**config.mk**
```make
export PLATFORM = asap7
export DESIGN_NAME = xor_stream
export DESIGN_NICKNAME = d
export VERILOG_FILES = /design/src/rtl/xor_stream.sv
export SDC_FILE = /design/constraint.sdc
export NUM_CORES = 1
export LEC_CHECK = 0
export ABC_AREA = 1
export BUFFER_PORTS_ARGS = -buffer_cell BUFx2_ASAP7_75t_R
export CAP_MARGIN = 5
export CORE_MARGIN = 0.75
export CORE_UTILIZATION = 37
export CORNER = TC
export DETAILED_ROUTE_END_ITERATION = 8
export GPL_TIMING_DRIVEN = 0
export PLACE_DENSITY = 0.65
export SKIP_CTS_REPAIR_TIMING = 1
export SKIP_LAST_GASP = 1
export SLEW_MARGIN = 5
export SYNTH_ARGS = -nofsm -noshare
export SYNTH_HDL_FRONTEND = slang
export SYNTH_SLANG_ARGS = --single-unit
export TNS_END_PERCENT = 1
```
**constraint.sdc**
```tcl
# times in ps, capacitances in fF
create_clock -name clk -period 315 [get_ports clk]
set_clock_uncertainty 10 [all_clocks]
set_input_delay 15.75 -clock clk [delete_from_list [all_inputs] [get_ports clk]]
set_output_delay 15.75 -clock clk [all_outputs]
set_load 5 [all_outputs]
```
**src/rtl/xor_stream.sv**
```systemverilog
// Streaming XOR of a valid/ready word stream with a rolling multi-word key.
// The key loads word by word; the output stage is a single register slice.
module xor_stream #(
  parameter int DATA_W    = 32,
  parameter int KEY_WORDS = 4
) (
  input  logic              clk,
  input  logic              rst,
  input  logic              enabled,
  input  logic              key_wr,
  input  logic [DATA_W-1:0] key_data,
  input  logic              key_clear,
  output logic              key_loaded,
  input  logic              in_valid,
  output logic              in_ready,
  input  logic [DATA_W-1:0] in_data,
  input  logic              in_last,
  output logic              out_valid,
  input  logic              out_ready,
  output logic [DATA_W-1:0] out_data,
  output logic              out_last
);

  localparam int PTR_W = (KEY_WORDS > 1) ? $clog2(KEY_WORDS) : 1;
  localparam logic [PTR_W-1:0] LAST_IDX = PTR_W'(KEY_WORDS - 1);

  typedef enum logic [1:0] {
    KEY_EMPTY = 2'd0,
    KEY_LOAD  = 2'd1,
    RUN       = 2'd2
  } state_t;

  state_t            state_q;
  logic [PTR_W-1:0]  wcnt_q, wcnt_d;
  logic [PTR_W-1:0]  kptr_q, kptr_d;
  logic [DATA_W-1:0] key_q [KEY_WORDS];
  logic              out_valid_q;
  logic [DATA_W-1:0] out_data_q, out_data_d;
  logic              out_last_q;
  logic              accept;

  assign in_ready   = (state_q == RUN) && !key_clear && (!out_valid_q || out_ready);
  assign accept     = in_valid && in_ready;
  assign key_loaded = (state_q == RUN);
  assign out_valid  = out_valid_q;
  assign out_data   = out_data_q;
  assign out_last   = out_last_q;

  always_comb begin
    kptr_d     = kptr_q;
    wcnt_d     = (wcnt_q == LAST_IDX) ? '0 : wcnt_q + PTR_W'(1);
    out_data_d = enabled ? (in_data ^ key_q[kptr_q]) : in_data;
    // Packet end restarts the key regardless of mode; bypass words do not advance it.
    if (in_last)
      kptr_d = '0;
    else if (enabled)
      kptr_d = (kptr_q == LAST_IDX) ? '0 : kptr_q + PTR_W'(1);
  end

  always_ff @(posedge clk) begin
    if (rst) begin
      state_q     <= KEY_EMPTY;
      wcnt_q      <= '0;
      kptr_q      <= '0;
      out_valid_q <= 1'b0;
      out_data_q  <= '0;
      out_last_q  <= 1'b0;
      for (int i = 0; i < KEY_WORDS; i++) key_q[i] <= '0;
    end else begin
      if (key_clear) begin
        state_q <= KEY_EMPTY;
        wcnt_q  <= '0;
        kptr_q  <= '0;
        for (int i = 0; i < KEY_WORDS; i++) key_q[i] <= '0;
      end else if (key_wr) begin
        case (state_q)
          KEY_EMPTY, KEY_LOAD: begin
            key_q[wcnt_q] <= key_data;
            wcnt_q        <= wcnt_d;
            state_q       <= (wcnt_q == LAST_IDX) ? RUN : KEY_LOAD;
          end
          default: ;
        endcase
      end

      // accept implies RUN and no key_clear, so it never collides with key updates
      if (accept) begin
        out_valid_q <= 1'b1;
        out_data_q  <= out_data_d;
        out_last_q  <= in_last;
        kptr_q      <= kptr_d;
      end else if (out_ready) begin
        out_valid_q <= 1'b0;
      end
    end
  end

endmodule

```
==> results, run 1 <==
- The number of pins with negative max-slew slack in the final report is 0.
- Setup repair after global routing left no endpoint under its margin.
- The floorplan step set the die width to between 20 and 25 um.
- After clock tree synthesis, the clock-pin slew on the worst setup and hold paths is between 15 and 20 ps.
- After detailed routing, the number of remaining DRC violations is 0.
- The number of buffers on the longest clock path is 2.
- The maximum vdd drop is 3.603 mV.
- The I/O pin count is ~110.
- The TritonCTS clock tree is done.
- The top flip-flop cell by instance count after synthesis is DFFHQNx1_ASAP7_75t_R.
- STA classifies the critical path endpoint as a flip-flop.
- The count of buffers inserted at the top-level ports is roughly 110.
- The setup check on the worst reg-to-reg path leaves a slack of a little under 20 ps.
- The leakage power total is between 0.15 and 0.2 uW.
- The switching share of power is 0.2509.
- Summed over all nets, the switching power comes to ~350 uW.
- The sequential cell area fraction in the yosys report is 0.3831.
- In this run the critical register-to-register path is launched from state_q[1].
- The die covers roughly 410 um^2.
- Counting buffers and inverters, the worst setup path is 9 cells deep.
- The worst path setup slack after routing is 19.41 ps.
- The critical path launch point type is a flip-flop.
- The critical path data required time is between 300 and 400 ps.
- Dividing the synthesized area by the synthesized cell count gives between 0.1 and 0.15 um^2.
- The number of standard-cell rows in the floorplan is 69.
- The share of total power dissipated in combinational logic is 0.102.
- The final global-route overflow total is 0.
- The number of detailed-routing iterations run before antenna repair is 3.
- In this run the standard cell core region covers between 300 and 400 um^2.
- The post-synthesis cell type count is 26.
- The shortest period the worst path allows is 295.6 ps.
- After synthesis the netlist holds a flip-flop and latch count of 170.
- For the worst-skew pair, the clock arrives at the later sink with an insertion delay of between 90 and 100 ps.
- In the global route stage, M3 resource usage came out at 0.1669.
- The critical path is of the flip-flop to flip-flop type.
- The total clock buffers created by CTS is 17.
- The share of total power dissipated in the clock network is 0.433.
- The worst max-slew margin expressed relative to the limit is 0.7748.
- The depth of the most critical reg-to-reg path is 9.
- The H-tree depth reported by CTS is 4.
- The worst path arrival time is around 360 ps.
- The critical path starts at state_q[1].
- Leaving out fill and tap cells, the most frequent cells in the layout are 402 x BUFx2_ASAP7_75t_R, 299 x INVx1_ASAP7_75t_R, 171 x NOR2x1_ASAP7_75t_R.
- The routing usage on M4 is 0.02484.
- The worst min-delay path category is primary input to flip-flop.
- Routability-driven placement finished with a final weighted congestion of about 0.54.
- The initial cell density of the core is 0.3717.
- The tree built by TritonCTS fans out to 170 sinks.
- Counting every net in the synthesized netlist gives ~1200.
- The layout has 1829 filler cells.
- The pin count of the biggest net entering global routing is 17.
- Static timing analysis puts the maximum clock frequency at 3383 MHz.
- In this design, the largest share of critical-path delay is due to buffers and inverters.
- The placed wire-length estimate after detailed placement is roughly 2000 um.
- The internal cell power is around 1100 uW.
- The detail route stage leaves a number of antenna-violating nets equal to 0.
- For this block, the initial DRC count from the detailed router was approximately 140.
- The via count of the first global-routing pass came to 8305.
- After detailed routing, the number of vias per cell comes to just under 6.
- In this run the critical register-to-register path is captured at out_data[14].
- At the pin with the least slew margin, the transition time is 72.07 ps.
- Along the worst path, the maximum fanout reaches 10.
- The area of all sequential standard cells is approximately 50 um^2.
- The termination of the worst setup path is out_data[14].
- The delay contributed by the slowest stage of the critical path is ~55 ps.
- The final route contains 9913 vias.
- The minimum setup slack after placement is about 26 ps.
- The post-synth design cell area is ~130 um^2.
- The checks that failed: negative hold slack.
- The worst-path cell with the longest stage delay is DFFHQNx1_ASAP7_75t_R.
- The share of the clock period used by the worst path after layout is 0.9384.
- Setup total negative slack on the finished layout was measured at 0 ps.
- Leaving out fill and tap cells, the most frequent cell in the layout is BUFx2_ASAP7_75t_R.
- The post-route total power is between 1000 and 1500 uW.
- The detailed-route wire length per cell is between 1.5 and 2 um.
- The number of antenna diodes in the final layout is 0.
- The growth of design area from synthesis to finish is 29.75%.
- Clock tree synthesis selected as its root buffer the cell BUFx4_ASAP7_75t_R.
- The post-route core utilization is 0.4823.
- The multi-input combinational cells in the finished layout cover a total of between 60 and 70 um^2.
- The final hold violation count is 26.
- The count of mapped cells out of synthesis is roughly 1100.
- Dividing total power by cell area gives a power density of roughly 8400 nW/um^2.
- The M2 usage in global routing is 0.1919.
- The worst hold margin is -19.10 ps.
- After the last flow step, the layout net total stands at roughly 1600.
- The overall die height is about 20 um.
- The global routing usage summed across all routing layers is 0.08303.
- The async set-or-reset flop fraction in the synthesized netlist is 0.
- The sequential power share is 0.465.
- Across the run, the number of max-cap violations was 0.
- The flow ran to the end, but the final reports show violations.
- The wire length after detailed routing is just under 3000 um.
- The total of endpoints with negative setup slack in the final report is 0.
- The proportion of layout cells with a drive suffix above 1 is 0.3838.
- The critical path goes through INVx1, NAND2x1, NOR2x1, NAND3x1, BUFx3, BUFx3, AOI21x1, BUFx2, AOI21x1.
- For this run, the number of Yosys warnings is 1.
- The worst path buffer plus inverter count is 4.
- The most crowded layer after global routing is M2.
- The first-pass GRT wire length is approximately 4200 um.
## state kept, by name (all words and copies together), names as in the netlist, named ones only
name and cells:
out_data 32, kptr_q 2, out_valid 1, wcnt_q 2, out_last 1, key_q 128
state_q 2
## worst min-delay path by stage
| stage | end | cells after the start | slack [ps] | from |
|---|---|---|---|---|
| after floorplan | out_data[18] | 2 | 14 | in_data[18] |
| after global placement | key_q[3][25] | 2 | 33 | key_data[25] |
| after detailed placement | key_q[3][25] | 2 | 33 | key_data[25] |
| after CTS | key_q[3][19] | 2 | -64 | key_data[19] |
| after global routing | out_data[4] | 6 | -21 | in_data[4] |
| final | out_data[2] | 6 | -19 | in_data[2] |
## logic make-up after synthesis
group	count (synthesis)	synth area share
simple gates	224	0.1577
compound gates	356	0.3055
xor+xnor	4	0.004958
buf+inv	361	0.1487
flops	170	0.3831
## power by group through the flow
| stage | sequential (uW) | clock (uW) | combinational (uW) |
|---|---|---|---|
| finish | 651 | 608 | 143 |
| CTS | 652 | 612 | 98.3 |
| floorplan | 675 | 0 | 67.1 |
| detailed placement | 675 | 0 | 97.7 |
| global route | 651 | 630 | 150 |
| global placement | 675 | 0 | 97.4 |
## metal layers
| metal | share of wire | vias to the layer above | wire length [um] |
|---|---|---|---|
| M7 | 0 | - | 0 |
| M3 | 0.50 | 385 | 1474 |
| M2 | 0.41 | 5249 | 1200 |
| M5 | 0.025 | 0 | 75 |
| M1 | - | 4195 | - |
| M4 | 0.065 | 84 | 192 |
| M6 | 0 | 0 | 0 |
## cell usage after synthesis, types with 2 or more instances
| cell | count | area share |
|---|---|---|
| BUFx3_ASAP7_75t_R | 24 | 0.016 |
| AND2x4_ASAP7_75t_R | 4 | 0.0045 |
| NOR2x1_ASAP7_75t_R | 171 | 0.12 |
| INVx2_ASAP7_75t_R | 2 | 0.00090 |
| AND2x2_ASAP7_75t_R | 4 | 0.0027 |
| BUFx6f_ASAP7_75t_R | 17 | 0.019 |
| NAND2x2_ASAP7_75t_R | 2 | 0.0023 |
| AO21x2_ASAP7_75t_R | 60 | 0.047 |
| DFFHQNx1_ASAP7_75t_R | 170 | 0.38 |
| XOR2x2_ASAP7_75t_R | 4 | 0.0050 |
| BUFx5_ASAP7_75t_R | 2 | 0.0018 |
| INVx1_ASAP7_75t_R | 299 | 0.10 |
| BUFx2_ASAP7_75t_R | 17 | 0.0096 |
| NAND2x1_ASAP7_75t_R | 38 | 0.026 |
| AO22x2_ASAP7_75t_R | 29 | 0.033 |
| AOI21x1_ASAP7_75t_R | 96 | 0.087 |
| AO22x1_ASAP7_75t_R | 3 | 0.0030 |
| OAI21x1_ASAP7_75t_R | 93 | 0.084 |
| OA21x2_ASAP7_75t_R | 2 | 0.0016 |
| AO21x1_ASAP7_75t_R | 72 | 0.049 |
## metrics by stage
| step | area [um^2] | std cells |
|---|---|---|
| after global placement | 141.1 | 1358 |
| after detailed placement | 141.1 | 1358 |
| after CTS | 147.5 | 1390 |
| final | 167.9 | 1670 |
| after floorplan | 129.4 | 1115 |
| after global routing | 167.9 | 1670 |
## worst min-delay path, delay by kind of cell
kind / cells / cell delay (ps)
AOI/OAI and AO/OA: 1 / 10
buffers and inverters: 4 / 55
and+or+nand+nor: 1 / 12
## layout make-up
cell class / instances / share of cell area
plain buffers: 60 / 0.03604
clock buffers: 22 / 0.02788
clock inverters: 10 / 0.01025
inverters: 301 / 0.07860
multi-input cells: 584 / 0.3608
flip-flops and latches: 170 / 0.2953
well taps: 138 / 0.02397
repair buffers: 385 / 0.1672
Note: power is estimated with default switching activity, not from simulation.
==> inputs of run 2 (changes only) <==
CORE_MARGIN = 2.5   (was 0.75)
==> results, run 2 (same netlist as run 1, synthesis figures left out) <==
- The core region area is about 340 um^2.
- Across all hold checks on the routed design, the worst slack comes to -18.66 ps.
- The detailed-route wire length per cell is ~1.9 um.
- The first-pass GRT wire length is around 4400 um.
- The count of fill cells added during filler insertion is between 1500 and 2000.
- The M2 usage in global routing is 0.1358.
- The number of diodes added for antenna fixing is 0.
- The initial utilization of the core area, before any placement, comes to 0.3783.
- For this run, global-route usage on M3 was measured as 0.1212.
- The final layout contains routed wiring with a total length of around 3200 um.
- The congestion estimate from routability-driven global placement came to around 0.53.
- TritonCTS built the clock tree.
- For this design the ratio of total power to cell area is approximately 8400 nW/um^2.
- The area of all sequential standard cells is roughly 50 um^2.
- Summing all multi-input logic gate instances after layout gives roughly 61 um^2.
- The total of endpoints with negative setup slack in the final report is 0.
- After the first detailed-routing iteration, the DRC count stood at about 130.
- The pre-antenna-repair detailed-routing pass consisted of 4 iterations.
- The switching share of power is 0.2467.
- The critical path capture point type is a flip-flop.
- The share of power burned in combinational logic is 0.099.
- The library cells used most frequently in the layout, excluding fill and tap cells, are 402 x BUFx2_ASAP7_75t_R, 299 x INVx1_ASAP7_75t_R, 171 x NOR2x1_ASAP7_75t_R.
- After detailed routing, the number of vias per cell comes to 6.010.
- M2 is the most crowded layer.
- The routing usage on M4 is 0.02062.
- The maximum vdd drop is 3.887 mV.
- The via count of the routed design is 10018.
- The setup TNS is 0 ps.
- Clock-pin slew was measured on the worst setup and hold paths at about 17 ps.
- The top achievable clock speed is about 3300 MHz.
- The final global-route overflow total is 0.
- The final reports fail on negative hold slack.
- The slowest stage of the critical path belongs to the cell DFFHQNx1_ASAP7_75t_R.
- The number of buffers on the longest clock path is 2.
- The sequential power share is 0.459.
- The floorplan step defined a die boundary enclosing 561.6 um^2.
- The delay contributed by the slowest stage of the critical path is approximately 55 ps.
- The final hold violation count is 17.
- The total clock buffers created by CTS is 17.
- The via count of the first global-routing pass is 8168.
- The run finished, with violations left.
- The most common library cell in the layout ignoring fill and taps is BUFx2_ASAP7_75t_R.
- The critical path data required time is 377 ps.
- In the routed design, unresolved DRC markers number 0.
- The placed wire-length estimate after detailed placement is 2223 um.
- Walking the worst path, the cells encountered are INVx1, NAND2x1, NOR2x1, NAND3x1, BUFx3, BUFx3, AOI21x1, BUFx2, AOI21x1.
- The overall die height is ~24 um.
- The I/O pin count is around 110.
- After the last flow step, the layout net total stands at ~1600.
- The initialized floorplan defines between 60 and 70 standard-cell rows.
- The number of pins with negative max-slew slack in the final report was 0.
- The class of the most critical setup path is flip-flop to flip-flop.
- The clock network power share is 0.442.
- The critical path launch point type is a flip-flop.
- The count of max-cap constraint violations is 0.
- The growth of design area from synthesis to finish is 29.85%.
- The cell at the root of the clock tree is BUFx4_ASAP7_75t_R.
- In the finished design, the share of the clock period the worst path needs comes to 0.9612.
- The transition at the pin with the smallest max-transition slack is ~70 ps.
- The leakage power total is 0.1661 uW.
- The worst path arrival time is roughly 360 ps.
- In this run the worst hold path is classified as primary input to flip-flop.
- The H-tree generated during clock tree synthesis spans 4 levels.
- The remaining antenna violation count is 0.
- Of the cells placed in the final design, the portion with a size suffix greater than 1 is 0.3834.
- The pin count of the biggest net entering global routing is 17.
- During placement, the flow inserted port buffers numbering 105.
- Measured along the x axis, the die boundary spans 23.70 um.
- The worst max-slew margin expressed relative to the limit is 0.7820.
- The worst path needs around 300 ps of the cycle, external delays included.
- The internal cell power is between 1000 and 1500 uW.
- The highest net fanout along the worst path is 10.
- The register with the highest flop count is key_q.
- The total number of clock tree sinks is 170.
- The switching power total is ~350 uW.
- At the later pin of the worst-skew pair, clock insertion delay measures ~88 ps.
- For this run, the total global-route usage over all layers was measured as 0.06293.
- Setup repair after global routing left no endpoint under its margin.
- The number of flip-flops in the largest register is about 130.
[run 2: per-layer routing]
| layer | up-vias | share of wire | wire length, um |
|---|---|---|---|
| M2 | 5325 | 0.39 | 1248 |
| M1 | 4194 | - | - |
| M6 | 0 | 0 | 0 |
| M4 | 92 | 0.063 | 200 |
| M7 | - | 0 | 0 |
| M5 | 0 | 0.048 | 152 |
| M3 | 407 | 0.50 | 1574 |
[run 2: power by group through the flow]
stage	Clock, uW	Sequential (uW)	Combinational (uW)
6_report	627	652	141
5_1_grt	648	651	148
4_1_cts	629	652	97.3
3_5_place_dp	0	675	97.0
3_3_place_gp	0	675	96.4
2_1_floorplan	0	675	67.1
[run 2: layout make-up]
type / instances / area share
multi-input cells: 584 / 0.3605
inverters: 301 / 0.07854
flip-flops and latches: 170 / 0.2951
plain buffers: 60 / 0.03601
well taps: 136 / 0.02361
clock buffers: 21 / 0.02907
repair buffers: 385 / 0.1671
clock inverters: 10 / 0.01015
[run 2: path summary, 6_finish.rpt]
| check | startpoint | to | slack (ps) | cells after the start |
|---|---|---|---|---|
| setup / recovery | state_q[1] | out_data[27] | 12 | 9 |
| hold / removal | in_data[10] | out_data[10] | -19 | 6 |
| setup reg to reg | state_q[1] | out_data[27] | 12 | 9 |
| hold reg to reg | out_data[10] | out_data[10] | 56 | 2 |
[run 2: critical path, delay by kind of cell, from the launching register on]
| family | cells | cell delay (ps) |
|---|---|---|
| AOI/OAI and AO/OA | 2 | 30 |
| buffers and inverters | 4 | 113 |
| DFF | 1 | 55 |
| and+or+nand+nor | 3 | 73 |
[run 2: through the flow]
stage,util,instances,setup WS [ps],cell area (um^2),power (uW)
after floorplan,-,1115,71.95,129.4,741.9
after global placement,0.4122,1356,34.46,141.0,771.6
after detailed placement,0.4122,1356,31.92,141.0,772.2
after CTS,0.4315,1387,18.87,147.6,1379
after global routing,0.4912,1667,4.441,168.0,1447
final,0.4912,1667,12.22,168.0,1419
==> inputs of run 3 (changes only) <==
PLACE_DENSITY = not set   (was 0.65)
==> results, run 3 (same netlist as run 1, synthesis figures left out) <==
- The number of DRC markers after the initial detailed-route iteration is 71.
- The global routing usage summed across all routing layers is 0.06409.
- The register with the most flip-flops in the final layout is key_q.
- The library cells used most frequently in the layout, excluding fill and tap cells, are 401 x BUFx2_ASAP7_75t_R, 299 x INVx1_ASAP7_75t_R, 171 x NOR2x1_ASAP7_75t_R.
- The repair_antennas step left the layout with diodes totalling 0.
- The most common library cell in the layout ignoring fill and taps is BUFx2_ASAP7_75t_R.
- The pin count of the biggest net entering global routing is 17.
- At the end of routability-driven placement, the weighted congestion stood at ~0.54.
- The share of the clock period used by the worst path after layout is 0.9458.
- The worst path arrival time is between 300 and 400 ps.
- Setup repair after global routing left no endpoint under its margin.
- The finished layout cell area is between 150 and 200 um^2.
- The first global-routing pass estimated ~4500 um of wire.
- The via count of the first global-routing pass was about 8200.
- The I/O pin count is about 110.
- The number of flip-flops in the largest register is about 130.
- In this run the cell area measured after placement is between 100 and 150 um^2.
- The wire length after detailed routing is about 3100 um.
- The number of buffers on the longest clock path is 2.
- The power density over the cells is roughly 8200 nW/um^2.
- The die covers 561.6 um^2.
- The average vias per placed instance is around 6.
- Setup violations remaining at the end of the flow were counted as 0.
- The final reports fail on negative hold slack.
- Walking the worst path, the cells encountered are BUFx3, INVx2, BUFx3, NOR2x1, OAI21x1, AOI21x1, XOR2x2, BUFx2, AOI21x1, BUFx2.
- The delay contributed by the slowest stage of the critical path is 51 ps.
- Across the run, the number of max-cap violations was 0.
- The top achievable clock speed is about 3400 MHz.
- The flow ran to the end, but the final reports show violations.
- The minimum setup slack after placement is between 30 and 40 ps.
- The remaining antenna violation count is 0.
- The filler-free cell count of the finished design is approximately 1700.
- Dividing the detail-routed wire length by the instance count gives between 1.5 and 2 um.
- The count of buffers inserted at the top-level ports is around 110.
- The critical path capture point type is a flip-flop.
- The TritonCTS clock tree is done.
- The critical path launch point type is a flip-flop.
- The first TritonRoute pass finished after 4 iterations.
- The clock transition at the register clock pins on the worst setup and hold paths after CTS is around 18 ps.
- In this run the core area contains 68 standard-cell rows.
- The worst setup path is of the flip-flop to flip-flop kind.
- The number of instances in the placed design is roughly 1400.
- Summed over all layers, the global routing overflow is 0.
- The initial utilization of the core area, before any placement, comes to 0.3783.
- On the final layout, the worst hold slack is -20.21 ps.
- In the routed design, unresolved DRC markers number 0.
- In this run the vertical extent of the chip is 23.70 um.
- Across all setup checks in the final design, the least slack found is between 15 and 20 ps.
- The H-tree generated during clock tree synthesis spans 4 levels.
- Relative to the synthesized area, the layout overhead comes to 29.29%.
- The worst min-delay path category is primary input to flip-flop.
- The shortest period the worst path allows is just under 300 ps.
- Among all stages on the critical path, the largest delay is contributed by DFFHQNx1_ASAP7_75t_R.
- The number of pins with negative max-slew slack in the final report came to 0.
- The total clock buffers created by CTS is 17.
- Summed over all nets, the half-perimeter wirelength after detailed placement is approximately 2200 um.
- The setup TNS is 0 ps.
- Measured along the x axis, the die boundary spans between 20 and 25 um.
- The leakage power total is ~0.17 uW.
- The cell at the root of the clock tree is BUFx4_ASAP7_75t_R.
- Of the cells placed in the final design, the portion with a size suffix greater than 1 is 0.3834.
- The final hold violation count came to 23.
- After the last flow step, the layout net total stands at approximately 1600.
- The via count of the routed design is 9903.
- The critical path data required time is 380 ps.
- The worst max-slew margin expressed relative to the limit is 0.7806.
- The total number of clock tree sinks is 170.
- The later-pin clock latency in the skew report is 88 ps.
- The worst-case IR drop observed on VDD is between 3 and 4 mV.
- The core region area is approximately 340 um^2.
- The highest net fanout along the worst path is 10.
- At the pin with the least slew margin, the transition time is roughly 70 ps.
-- run 3: changes by cell type in the layout (fill, tap and decap cells not counted) --
cell and change:
BUFx24_ASAP7_75t_R -2, BUFx10_ASAP7_75t_R +1, BUFx2_ASAP7_75t_R -1, CKINVDCx5p33_ASAP7_75t_R -1, INVx5_ASAP7_75t_R +4, INVx6_ASAP7_75t_R -1, BUFx4f_ASAP7_75t_R +1, INVx3_ASAP7_75t_R -1
-- run 3: path summary, 6_finish.rpt --
check / slack [ps] / depth (start not counted) / from / endpoint
worst max-delay path: 17 / 10 / flip-flop / out_data[8]
worst min-delay path: -20 / 6 / in_data[11] / out_data[11]
worst max register to register: 17 / 10 / flip-flop / out_data[8]
worst min register to register: 56 / 2 / out_data[25] / out_data[25]
-- run 3: report_power, final --
group	internal, uW	switching, uW	leakage, uW
sequential	647	4.52	0.0373
combinational	71.2	69.6	0.120
clock	309	277	0.00801
-- run 3: critical path, delay by kind of cell, from the launching register on --
| kind | cells | cell delay (ps) |
|---|---|---|
| AOI/OAI and AO/OA | 3 | 43 |
| xor gates and xnor gates | 1 | 30 |
| buffers and inverters | 5 | 129 |
| DFF | 1 | 51 |
| and+or+nand+nor | 1 | 18 |
-- run 3: metrics by stage --
stage,utilization,power (uW)
after global placement,0.4122,772.3
after floorplan,-,741.9
after global routing,0.4890,1408
after CTS,0.4296,1341
after detailed placement,0.4122,772.8
final,0.4890,1378
-- run 3: per-layer routing --
metal / track usage / wire (um) / up-vias
M6: 0 / 0 / 0
M5: 0.02963 / 149 / 0
M2: 0.1445 / 1308 / 5274
M1: - / - / 4193
M3: 0.1213 / 1525 / 337
M7: 0 / 0 / -
M4: 0.01780 / 162 / 99
-- run 3: layout make-up --
cell class / count / area [um^2]
Timing Repair Buffer: 384 / 27.99
Clock inverter: 11 / 1.604
Fill cell: 1887 / 174.8
Buffer: 60 / 6.051
Clock buffer: 21 / 4.330
Inverter: 301 / 13.19
Multi-Input combinational cell: 584 / 60.57
Sequential cell: 170 / 49.57
Tap cell: 136 / 3.966
